===== config.mk =====
export PLATFORM = asap7
export DESIGN_NAME = line_raster_flat
export DESIGN_NICKNAME = d
export VERILOG_FILES = /design/src/rtl/line_raster_if.sv /design/src/rtl/line_raster.sv /design/src/flat_wrapper.sv
export SDC_FILE = /design/constraint.sdc
export NUM_CORES = 1
export LEC_CHECK = 0
export ABC_AREA = 0
export BUFFER_PORTS_ARGS = -buffer_cell BUFx2_ASAP7_75t_R
export CELL_PAD_IN_SITES_DETAIL_PLACEMENT = 1
export CELL_PAD_IN_SITES_GLOBAL_PLACEMENT = 1
export CORE_MARGIN = 1.2
export CORE_UTILIZATION = 40
export CORNER = BC
export DETAILED_ROUTE_END_ITERATION = 10
export GPL_TIMING_DRIVEN = 0
export PLACE_DENSITY = 0.68
export SKIP_CTS_REPAIR_TIMING = 1
export SYNTH_ARGS = -nofsm -noshare
export SYNTH_HDL_FRONTEND = slang
export SYNTH_SLANG_ARGS = --single-unit

===== constraint.sdc =====
# times in ps, capacitances in fF
create_clock -name clk -period 800 [get_ports clk]
set_clock_uncertainty 5 [all_clocks]
set_input_delay 160 -clock clk [delete_from_list [all_inputs] [get_ports clk]]
set_output_delay 160 -clock clk [all_outputs]
set_load 5 [all_outputs]

===== src/rtl/line_raster_if.sv =====
// Line-descriptor input and pixel-output handshakes of line_raster.
// The slave modport is the rasteriser side; the master modport is the
// side that supplies lines and consumes pixels.
interface line_raster_if #(
  parameter int unsigned LINE_BITS = 7
);
  logic                   in_valid;
  logic                   in_ready;
  logic [4*LINE_BITS-1:0] in_line;
  logic                   in_thick;
  logic                   out_valid;
  logic                   out_ready;
  logic [LINE_BITS-1:0]   out_x;
  logic [LINE_BITS-1:0]   out_y;
  logic                   out_last;

  modport slave (
    input  in_valid, in_line, in_thick, out_ready,
    output in_ready, out_valid, out_x, out_y, out_last
  );

  modport master (
    output in_valid, in_line, in_thick, out_ready,
    input  in_ready, out_valid, out_x, out_y, out_last
  );
endinterface


===== src/rtl/line_raster.sv =====
// Bresenham line rasteriser: accepts one packed {x0,y0,x1,y1} line per
// handshake and streams every pixel on it (endpoints included) with
// valid/ready backpressure.
// Optional feature macro: LINE_RASTER_THICK_EN -- when defined, a line
// accepted with in_thick=1 emits a companion pixel after every main pixel,
// offset +1 on the minor axis (wrapping).
module line_raster #(
  parameter int unsigned LINE_BITS = 7
) (
  input  logic           clk,
  input  logic           reset,
  line_raster_if.slave   bus,
  output logic           busy
);

  localparam int unsigned ERR_W = LINE_BITS + 2;
  localparam int unsigned E2_W  = LINE_BITS + 3;
  localparam logic [LINE_BITS-1:0] ONE = LINE_BITS'(1);

  typedef enum logic [1:0] {
    IDLE,
    SETUP,
    DRAW
`ifdef LINE_RASTER_THICK_EN
    , THICK
`endif
  } state_t;

  state_t                       state_q, state_d;
  logic [4*LINE_BITS-1:0]       line_q, line_d;
  logic [LINE_BITS-1:0]         x_q, x_d;
  logic [LINE_BITS-1:0]         y_q, y_d;
  logic signed [ERR_W-1:0]      dx_q, dx_d;
  logic signed [ERR_W-1:0]      dy_q, dy_d;
  logic signed [ERR_W-1:0]      err_q, err_d;
  logic                         sx_neg_q, sx_neg_d;
  logic                         sy_neg_q, sy_neg_d;
  logic                         major_x_q, major_x_d;
`ifdef LINE_RASTER_THICK_EN
  logic                         thick_q, thick_d;
`else
  logic                         unused_thick;
  assign unused_thick = bus.in_thick;
`endif

  logic [LINE_BITS-1:0]         lx0, ly0, lx1, ly1;
  logic [LINE_BITS-1:0]         abs_dx, abs_dy;
  logic signed [E2_W-1:0]       e2, dx_e, dy_e;
  logic                         step_x, step_y;
  logic signed [ERR_W-1:0]      err_step;
  logic [LINE_BITS-1:0]         x_step, y_step;
  logic                         at_end;
  logic                         out_hs;

  assign lx0 = line_q[4*LINE_BITS-1 -: LINE_BITS];
  assign ly0 = line_q[3*LINE_BITS-1 -: LINE_BITS];
  assign lx1 = line_q[2*LINE_BITS-1 -: LINE_BITS];
  assign ly1 = line_q[LINE_BITS-1:0];

  assign bus.in_ready = (state_q == IDLE);
  assign busy         = (state_q != IDLE);
  assign at_end       = (x_q == lx1) && (y_q == ly1);
  assign out_hs       = bus.out_valid && bus.out_ready;

  // Bresenham step: both axis decisions use the pre-step error term
  always_comb begin
    abs_dx   = (lx1 >= lx0) ? (lx1 - lx0) : (lx0 - lx1);
    abs_dy   = (ly1 >= ly0) ? (ly1 - ly0) : (ly0 - ly1);
    e2       = {err_q, 1'b0};
    dx_e     = {dx_q[ERR_W-1], dx_q};
    dy_e     = {dy_q[ERR_W-1], dy_q};
    step_x   = (e2 >= dy_e);
    step_y   = (e2 <= dx_e);
    err_step = err_q + (step_x ? dy_q : '0) + (step_y ? dx_q : '0);
    x_step   = x_q;
    y_step   = y_q;
    if (step_x) x_step = sx_neg_q ? (x_q - ONE) : (x_q + ONE);
    if (step_y) y_step = sy_neg_q ? (y_q - ONE) : (y_q + ONE);
  end

  // Pixel outputs decoded from state; held while the pixel is stalled
  always_comb begin
    bus.out_valid = 1'b0;
    bus.out_x     = '0;
    bus.out_y     = '0;
    bus.out_last  = 1'b0;
    case (state_q)
      DRAW: begin
        bus.out_valid = 1'b1;
        bus.out_x     = x_q;
        bus.out_y     = y_q;
`ifdef LINE_RASTER_THICK_EN
        bus.out_last  = at_end && !thick_q;
`else
        bus.out_last  = at_end;
`endif
      end
`ifdef LINE_RASTER_THICK_EN
      THICK: begin
        bus.out_valid = 1'b1;
        bus.out_x     = major_x_q ? x_q : (x_q + ONE);
        bus.out_y     = major_x_q ? (y_q + ONE) : y_q;
        bus.out_last  = at_end;
      end
`endif
      default: ;
    endcase
  end

  // Next-state: capture, setup of Bresenham terms, pixel stepping
  always_comb begin
    state_d   = state_q;
    line_d    = line_q;
    x_d       = x_q;
    y_d       = y_q;
    dx_d      = dx_q;
    dy_d      = dy_q;
    err_d     = err_q;
    sx_neg_d  = sx_neg_q;
    sy_neg_d  = sy_neg_q;
    major_x_d = major_x_q;
`ifdef LINE_RASTER_THICK_EN
    thick_d   = thick_q;
`endif
    case (state_q)
      IDLE: begin
        if (bus.in_valid) begin
          line_d  = bus.in_line;
`ifdef LINE_RASTER_THICK_EN
          thick_d = bus.in_thick;
`endif
          state_d = SETUP;
        end
      end
      SETUP: begin
        x_d       = lx0;
        y_d       = ly0;
        dx_d      = {2'b00, abs_dx};
        dy_d      = '0 - {2'b00, abs_dy};
        err_d     = {2'b00, abs_dx} - {2'b00, abs_dy};
        sx_neg_d  = (lx1 < lx0);
        sy_neg_d  = (ly1 < ly0);
        major_x_d = (abs_dx >= abs_dy);
        state_d   = DRAW;
      end
      DRAW: begin
        if (out_hs) begin
`ifdef LINE_RASTER_THICK_EN
          if (thick_q) begin
            state_d = THICK;
          end else
`endif
          if (at_end) begin
            state_d = IDLE;
          end else begin
            x_d   = x_step;
            y_d   = y_step;
            err_d = err_step;
          end
        end
      end
`ifdef LINE_RASTER_THICK_EN
      // Stepping is deferred to the companion handshake so the main pixel
      // coordinates remain available for the companion offset.
      THICK: begin
        if (out_hs) begin
          if (at_end) begin
            state_d = IDLE;
          end else begin
            x_d     = x_step;
            y_d     = y_step;
            err_d   = err_step;
            state_d = DRAW;
          end
        end
      end
`endif
      default: state_d = IDLE;
    endcase
  end

  // State and datapath registers, cleared asynchronously
  always_ff @(posedge clk or posedge reset) begin
    if (reset) begin
      state_q   <= IDLE;
      line_q    <= '0;
      x_q       <= '0;
      y_q       <= '0;
      dx_q      <= '0;
      dy_q      <= '0;
      err_q     <= '0;
      sx_neg_q  <= 1'b0;
      sy_neg_q  <= 1'b0;
      major_x_q <= 1'b0;
`ifdef LINE_RASTER_THICK_EN
      thick_q   <= 1'b0;
`endif
    end else begin
      state_q   <= state_d;
      line_q    <= line_d;
      x_q       <= x_d;
      y_q       <= y_d;
      dx_q      <= dx_d;
      dy_q      <= dy_d;
      err_q     <= err_d;
      sx_neg_q  <= sx_neg_d;
      sy_neg_q  <= sy_neg_d;
      major_x_q <= major_x_d;
`ifdef LINE_RASTER_THICK_EN
      thick_q   <= thick_d;
`endif
    end
  end

endmodule

===== src/flat_wrapper.sv =====
// flat-port wrapper written by rule: the top's interface ports become plain ports
module line_raster_flat 
#(
  parameter int unsigned LINE_BITS = 7
)
  (clk, reset, busy, bus_in_valid, bus_in_line, bus_in_thick, bus_out_ready, bus_in_ready, bus_out_valid, bus_out_x, bus_out_y, bus_out_last);
  line_raster_if #(.LINE_BITS(LINE_BITS)) bus_i ();
  input  logic clk;
  input  logic reset;
  output logic busy;
  input wire logic [$bits(bus_i.in_valid)-1:0] bus_in_valid;
  input wire logic [$bits(bus_i.in_line)-1:0] bus_in_line;
  input wire logic [$bits(bus_i.in_thick)-1:0] bus_in_thick;
  input wire logic [$bits(bus_i.out_ready)-1:0] bus_out_ready;
  output wire logic [$bits(bus_i.in_ready)-1:0] bus_in_ready;
  output wire logic [$bits(bus_i.out_valid)-1:0] bus_out_valid;
  output wire logic [$bits(bus_i.out_x)-1:0] bus_out_x;
  output wire logic [$bits(bus_i.out_y)-1:0] bus_out_y;
  output wire logic [$bits(bus_i.out_last)-1:0] bus_out_last;
  assign bus_i.in_valid = bus_in_valid;
  assign bus_i.in_line = bus_in_line;
  assign bus_i.in_thick = bus_in_thick;
  assign bus_i.out_ready = bus_out_ready;
  assign bus_in_ready = bus_i.in_ready;
  assign bus_out_valid = bus_i.out_valid;
  assign bus_out_x = bus_i.out_x;
  assign bus_out_y = bus_i.out_y;
  assign bus_out_last = bus_i.out_last;
  line_raster #(.LINE_BITS(LINE_BITS)) u_core (.clk(clk), .reset(reset), .bus(bus_i), .busy(busy));
endmodule

==> results.md, run 1 <==
* Sequence of cells on the critical path: INVx1 -> AND2x2 -> MAJx2 -> MAJx2 -> MAJx2 -> OA221x2 -> OA21x2 -> BUFx2 -> OR2x2 -> FAx1 -> NAND2x1 -> FAx1 -> MAJx2 -> MAJx2 -> MAJx2 -> MAJx2 -> XNOR2x2 -> XNOR2x2 -> AO21x1 -> AOI211x1 -> AOI211x1
* Cell area after placement at 98.4 um^2
* Share of post-route cells with drive strength above 1 at 36.5%
* GRT Overall Usage at 8.81%
* Unique cell type count in the Yosys netlist at 44
* Maximum number of buffers from clock root to sink at 2
* Data arrival time of the critical path at 580 ps
* Via total after detailed routing at 6,515
* Post-Synthesis Mean Instance Area at 0.132 um^2
* Sequential area share after synthesis at 30.1%
* Max Clk Rate at 1810 MHz
* Part of the cycle the worst path needs at 69.0%
* Total congestion overflow at 0
* Max VDD drop at 1.12 mV
* Number of global-route vias before repair at 6,172
* Count of state elements after synthesis at 70
* Wire per inst at 2.36 um
* Number of levels the H-tree was split into at 3
* Clock latency on the worst-skew pair at 49 ps
* Clk sink count at 70
* Worst setup EP type: register
* End-of-flow core utilization at 46.4%
* Count of port buffers added during placement at 49
* Yosys warnings at 1
* TritonCTS clock tree: done
* Clock group share of total power at 18.6%
* Leak Pwr at 0.0630 uW
* Library cell appearing most often on the critical path: MAJx2_ASAP7_75t_R
* Total power density per cell area at 5240 nW/um^2
* Top delay family on crit path: adder cells
* Worst setup path class: reg2reg
* Delay of the slowest cell on the worst path at 71 ps
* Internal Pwr Total at 291 uW
* Number of failing hold endpoints at the final stage at 0
* Reg-to-reg startpoint: u_core.err_q[0]
* Setup repair after global routing missed its margin: no
* Worst-path fanout max at 9
* Post-detailed-route via-to-cell ratio at 7.16
* Clock root cell: BUFx4_ASAP7_75t_R
* Final number of setup-violating endpoints at 0
* Wirelength, routed at 2140 um
* First DRT Iteration DRCs at 155
* Max-slew violation count at 0
* Cell count after synthesis at 667
* Slowest library cell on the worst path: FAx1_ASAP7_75t_R
* Placeable core area at 216 um^2
* Post-synthesis async set-or-reset flop share at 100%
* Post-route cell area at 100 um^2
* Clock buffers created by TritonCTS at 9
* Antenna violation net count after detailed routing at 0
* Count of maximum capacitance violations at 0
* Predominant post-synthesis flop cell: DFFASRHQNx1_ASAP7_75t_R
* IO Pins at 51
* Floorplan row count at 54
* Sequential share of power at 25.9%
* Router iterations before antenna repair at 4
* Placer Congestion at 0.566
* Net switching power of the design at 234 uW
* Setup TNS at 0 ps
* Critical Path Source Type: register
* Synthesis-to-layout area growth at 13.4%
* Global-route wire length before repair at 3370 um
* Number of filler instances in the final layout at 1,437
* Starting utilization of the core area at 40.9%
* Net total in the final layout at 844
* Launch point of the critical path: u_core.err_q[0]
* Type of the most critical hold path: reg2reg
* Synth Cell Area at 88.3 um^2
* Height of the die at 17.3 um
* Antenna Cells at 0
* Proportion of total power due to net switching at 44.6%
* Buffer and inverter count on the worst path at 2
* Post-CTS clock slew at the launch and capture registers of the worst setup and hold paths at 19 ps
* Setup slack after layout at 248 ps
* Slew at the pin closest to its max-slew limit at 125 ps
* Placed wire-length estimate at 1780 um
* Pin count of the biggest net entering global routing at 41
* Die W at 17.3 um
* Die ar. at 298 um^2
* Required time at the worst-slack endpoint at 828 ps
* Share of total power in combinational logic at 55.5%
* Post-placement worst setup slack at 253 ps
* Time the final worst path needs with I/O delays and setup at 552 ps
* Number of remaining DRC errors at 0
* Run status: finished, final reports clean
* Max-slew headroom at the worst pin at 61.1%
* Start point of the worst hold path: u_core.err_q[5]
* Post-layout power at 525 uW
-- cells in the mapped netlist (all sizes together) (2+ instances only) --
cell type  instances  share of area (%)
AO31               6                1.6
INV               75                3.8
DFFASRHQN         70                 30
AND3              29                2.9
NAND2             46                4.6
AO211              3               0.79
AOI211            11                2.2
AOI22              8                1.3
OAI22              8                1.3
OA21              48                5.5
OR2               15                1.5
AO221              3               0.50
XOR2              20                3.6
AO22               7                1.0
OA211             18                2.4
AND4               5               0.58
OR4                8               0.92
OR3               19                1.9
OA22               2               0.33
AOI21             23                3.0
NOR2              27                2.7
NAND3              2               0.36
FA                14                3.2
AND2              37                3.7
XNOR2             28                5.2
BUF               30                2.7
MAJ               18                2.7
OAI21             10                1.3
AO21              70                7.0
-- cell type report --
type                       instances  area, um^2  area share [%]
buffer                            30        2.41            2.40
inverter                          75        3.37            3.36
clock inverter                     4       0.350           0.350
timing repair buffer              50        3.89            3.89
sequential                        70        26.5            26.5
clock buffer                      12        1.40            1.40
tie                               70        3.06            3.06
tap                              108        3.15            3.15
multi-input combinational        491        55.9            55.9
-- power by group through the flow --
stage	logic (uW)	registers, uW	clock network [uW]
floorplan	247	134	0
global placement	289	138	0
detailed placement	292	138	0
CTS	292	136	98.7
global route	304	137	103
finish	291	136	97.4
-- stage by stage --
stage	cells	hold WS, ps
finish	910	34.7
global route	910	36.1
CTS	910	35.0
detailed placement	894	34.9
global placement	893	34.5
floorplan	736	32.6
-- layout by cell type (no fill, tap or decap), types with 21 or more instances in the layout --
cell type / instances
OA21x2_ASAP7_75t_R: 48
AND2x2_ASAP7_75t_R: 37
BUFx2_ASAP7_75t_R: 77
XNOR2x2_ASAP7_75t_R: 21
AOI21x1_ASAP7_75t_R: 23
INVx1_ASAP7_75t_R: 71
NAND2x1_ASAP7_75t_R: 45
AND3x1_ASAP7_75t_R: 29
DFFASRHQNx1_ASAP7_75t_R: 70
AO21x1_ASAP7_75t_R: 69
TIEHIx1_ASAP7_75t_R: 70
NOR2x1_ASAP7_75t_R: 27
-- registers in the layout, summed over array words and instances (netlist names) --
register and flops:
u_core.sx_neg_q 1, u_core.dx_q 7, u_core.line_q 28, u_core.sy_neg_q 1, u_core.err_q 9, u_core.x_q 7, u_core.y_q 7, u_core.state_q 2
u_core.dy_q 8
-- per-layer routing --
| metal | global-route usage, % | up-vias | share of wire, % | wire length (um) |
|---|---|---|---|---|
| M1 | - | 2446 | - | - |
| M3 | 18.4 | 280 | 50 | 1080 |
| M4 | 1.71 | 38 | 6.1 | 130 |
| M2 | 20.8 | 3751 | 42 | 893 |
| M7 | 0 | - | 0 | 0 |
| M6 | 0 | 0 | 0 | 0 |
| M5 | 1.90 | 0 | 1.8 | 39 |
-- final timing paths --
kind	slack, ps	to	cells past startpoint
min in group asynchronous	123	u_core.line_q[27]	2
worst max-delay path	248	u_core.err_q[7]	21
worst min register to register	35	u_core.err_q[5]	1
worst min-delay path	35	u_core.err_q[5]	1
max in group asynchronous	600	u_core.y_q[1]	3
worst max register to register	248	u_core.err_q[7]	21
-- cells by family after synthesis --
| logic type | Yosys count | synth area share [%] |
|---|---|---|
| compound gates | 222 | 29.4 |
| simple gates | 189 | 19.2 |
| buf+inv | 105 | 6.52 |
| flops | 70 | 30.1 |
| xor+xnor | 48 | 8.85 |
| fa+ha+maj | 32 | 5.91 |
| other cells | 1 | 0.0495 |
(Power assumes the default switching activity.)
==> inputs of run 2 (changes only) <==
--- a/config.mk
+++ b/config.mk
@@ -14,7 +14,7 @@
 export CORNER = BC
 export DETAILED_ROUTE_END_ITERATION = 10
 export GPL_TIMING_DRIVEN = 0
-export PLACE_DENSITY = 0.68
+export PLACE_DENSITY = 0.7
 export SKIP_CTS_REPAIR_TIMING = 1
 export SYNTH_ARGS = -nofsm -noshare
 export SYNTH_HDL_FRONTEND = slang
==> constraint.sdc (replaced) <==
# times in ps, capacitances in fF
create_clock -name clk -period 471 [get_ports clk]
set_clock_uncertainty 5 [all_clocks]
set_input_delay 94.2 -clock clk [delete_from_list [all_inputs] [get_ports clk]]
set_output_delay 94.2 -clock clk [all_outputs]
set_load 5 [all_outputs]
==> results.md, run 2 (same netlist as run 1, synthesis figures left out) <==
* First DRT Iteration DRCs at 141
* Placer Congestion at 0.563
* Post-CTS clock slew at the launch and capture registers of the worst setup and hold paths at 18 ps
* Setup repair after global routing missed its margin: yes
* Leak Pwr at 0.0667 uW
* Number of remaining DRC errors at 0
* Instance count after placement with tap cells included at 894
* Commonest non-fill, non-tap cell in the layout: BUFx2_ASAP7_75t_R
* Sequential share of power at 24.7%
* Share of post-route cells with drive strength above 1 at 38.7%
* Max-slew headroom at the worst pin at 56.8%
* M4 wire length at 116 um
* Grt M2 use at 20.0%
* Proportion of total power due to net switching at 42.3%
* Post-detailed-route via-to-cell ratio at 7.14
* Top delay family on crit path: adder cells
* Required time at the worst-slack endpoint at 499 ps
* Wire length on M3 at 1130 um
* Via total after detailed routing at 6,675
* Cell area after placement at 98.4 um^2
* Number of filler instances in the final layout at 1,477
* Net total in the final layout at 869
* Share of total power in combinational logic at 54.6%
* Worst-path fanout max at 7
* Worst setup EP type: register
* Post-route cell area at 103 um^2
* Count of port buffers added during placement at 49
* GRT Overall Usage at 8.73%
* Pin count of the biggest net entering global routing at 39
* Placed wire-length estimate at 1780 um
* Slowest library cell on the worst path: FAx1_ASAP7_75t_R
* Count of maximum capacitance violations at 0
* Height of the die at 17.3 um
* Clock root cell: BUFx4_ASAP7_75t_R
* Antenna violation net count after detailed routing at 0
* Part of the cycle the worst path needs at 103%
* Sequence of cells on the critical path: INVx2 -> AND2x2 -> MAJx2 -> MAJx2 -> MAJx2 -> OA221x2 -> OA21x2 -> OR2x2 -> FAx1 -> INVx1 -> FAx1 -> MAJx2 -> MAJx2 -> MAJx2 -> MAJx2 -> XNOR2x2 -> XNOR2x2 -> AO21x1 -> AOI211x1 -> AOI211x1
* Run status: finished with violations
* Delay of the slowest cell on the worst path at 54 ps
* Final number of setup-violating endpoints at 1
* Starting utilization of the core area at 40.9%
* Max Clk Rate at 2060 MHz
* Net switching power of the design at 395 uW
* Global-route wire length before repair at 3340 um
* Clk sink count at 70
* IO Pins at 51
* Setup TNS at -14.8 ps
* Type of the most critical hold path: reg2reg
* Total power density per cell area at 9110 nW/um^2
* Floorplan row count at 54
* Placeable core area at 216 um^2
* Router iterations before antenna repair at 3
* Number of failing hold endpoints at the final stage at 0
* Maximum number of buffers from clock root to sink at 2
* Violated checks: setup timing
* Number of global-route vias before repair at 6,252
* Setup slack after layout at -14.8 ps
* Antenna Cells at 0
* Library cell appearing most often on the critical path: MAJx2_ASAP7_75t_R
* Post-route M2 wirelength at 883 um
* Die W at 17.3 um
* Max VDD drop at 2.08 mV
* Max-slew violation count at 0
* Worst hold slack at 34.9 ps
* M4 track demand over resource at 1.61%
* Most flops, register: u_core.line_q
* Most used cells in the layout excluding fill and tap cells: BUFx2_ASAP7_75t_R (75), DFFASRHQNx1_ASAP7_75t_R (70), TIEHIx1_ASAP7_75t_R (70), INVx1_ASAP7_75t_R (69), AO21x1_ASAP7_75t_R (69)
* GR Layer Usage M3 at 18.7%
* Final instance count without filler cells at 935
* Worst setup path class: reg2reg
* Synthesis-to-layout area growth at 16.4%
* Max FFs per register at 28
* TritonCTS clock tree: done
* Data arrival time of the critical path at 514 ps
* End-of-flow core utilization at 47.6%
* Registers with the most flip-flops: u_core.line_q: 28 flops, u_core.err_q: 9 flops, u_core.dy_q: 8 flops
* Wire per inst at 2.32 um
* Clock buffers created by TritonCTS at 9
* Internal Pwr Total at 540 uW
* Buffer and inverter count on the worst path at 2
* Time the final worst path needs with I/O delays and setup at 486 ps
* Clock latency on the worst-skew pair at 48 ps
* Slew at the pin closest to its max-slew limit at 138 ps
* Die ar. at 298 um^2
* Total congestion overflow at 0
* Clock group share of total power at 20.7%
* Grt peak-use layer: M2
* Number of levels the H-tree was split into at 3
* Critical Path Source Type: register
* Wirelength, routed at 2170 um
## run 2: cell type report
| cell class | count | area, um^2 | area share [%] |
|---|---|---|---|
| Buffer | 29 | 2.35 | 2.28 |
| Clock buffer | 15 | 2.04 | 1.99 |
| Clock inverter | 1 | 0.0729 | 0.0710 |
| Inverter | 75 | 3.40 | 3.31 |
| Multi-Input combinational cell | 491 | 56.0 | 54.5 |
| Sequential cell | 70 | 26.5 | 25.8 |
| Tap cell | 108 | 3.15 | 3.07 |
| Tie cell | 70 | 3.06 | 2.98 |
| Timing Repair Buffer | 76 | 6.17 | 6.00 |
## run 2: per-layer routing
layer	part of all wire, %	vias to the layer above
M7	0	-
M6	0	0
M5	1.7	0
M4	5.3	39
M3	52	261
M2	41	3874
M1	-	2501
## run 2: power by group through the flow
stage | logic [uW] | clock network, uW | registers, uW
2_1_floorplan | 421 | 0 | 228
3_3_place_gp | 491 | 0 | 235
3_5_place_dp | 498 | 0 | 235
4_1_cts | 498 | 195 | 231
5_1_grt | 532 | 203 | 233
6_report | 511 | 193 | 231
## run 2: through the flow
| step | setup WS (ps) | power [uW] |
|---|---|---|
| 3_3_place_gp | -60.8 | 726 |
| 5_1_grt | -31.1 | 968 |
| 6_report | -14.8 | 936 |
| 2_1_floorplan | -35.7 | 650 |
| 3_5_place_dp | -65.7 | 733 |
| 4_1_cts | -70.0 | 925 |
## run 2: final timing paths
check                           cells after the start  slack, ps               to            start
worst max-delay path                               20        -15  u_core.err_q[7]  u_core.err_q[0]
worst min-delay path                                1         35   u_core.dx_q[0]   u_core.dx_q[0]
worst max register to register                     20        -15  u_core.err_q[7]  u_core.err_q[0]
worst min register to register                      1         35   u_core.dx_q[0]   u_core.dx_q[0]
max in group asynchronous                           3        326    u_core.y_q[0]            reset
min in group asynchronous                           2         65   u_core.dy_q[5]            reset
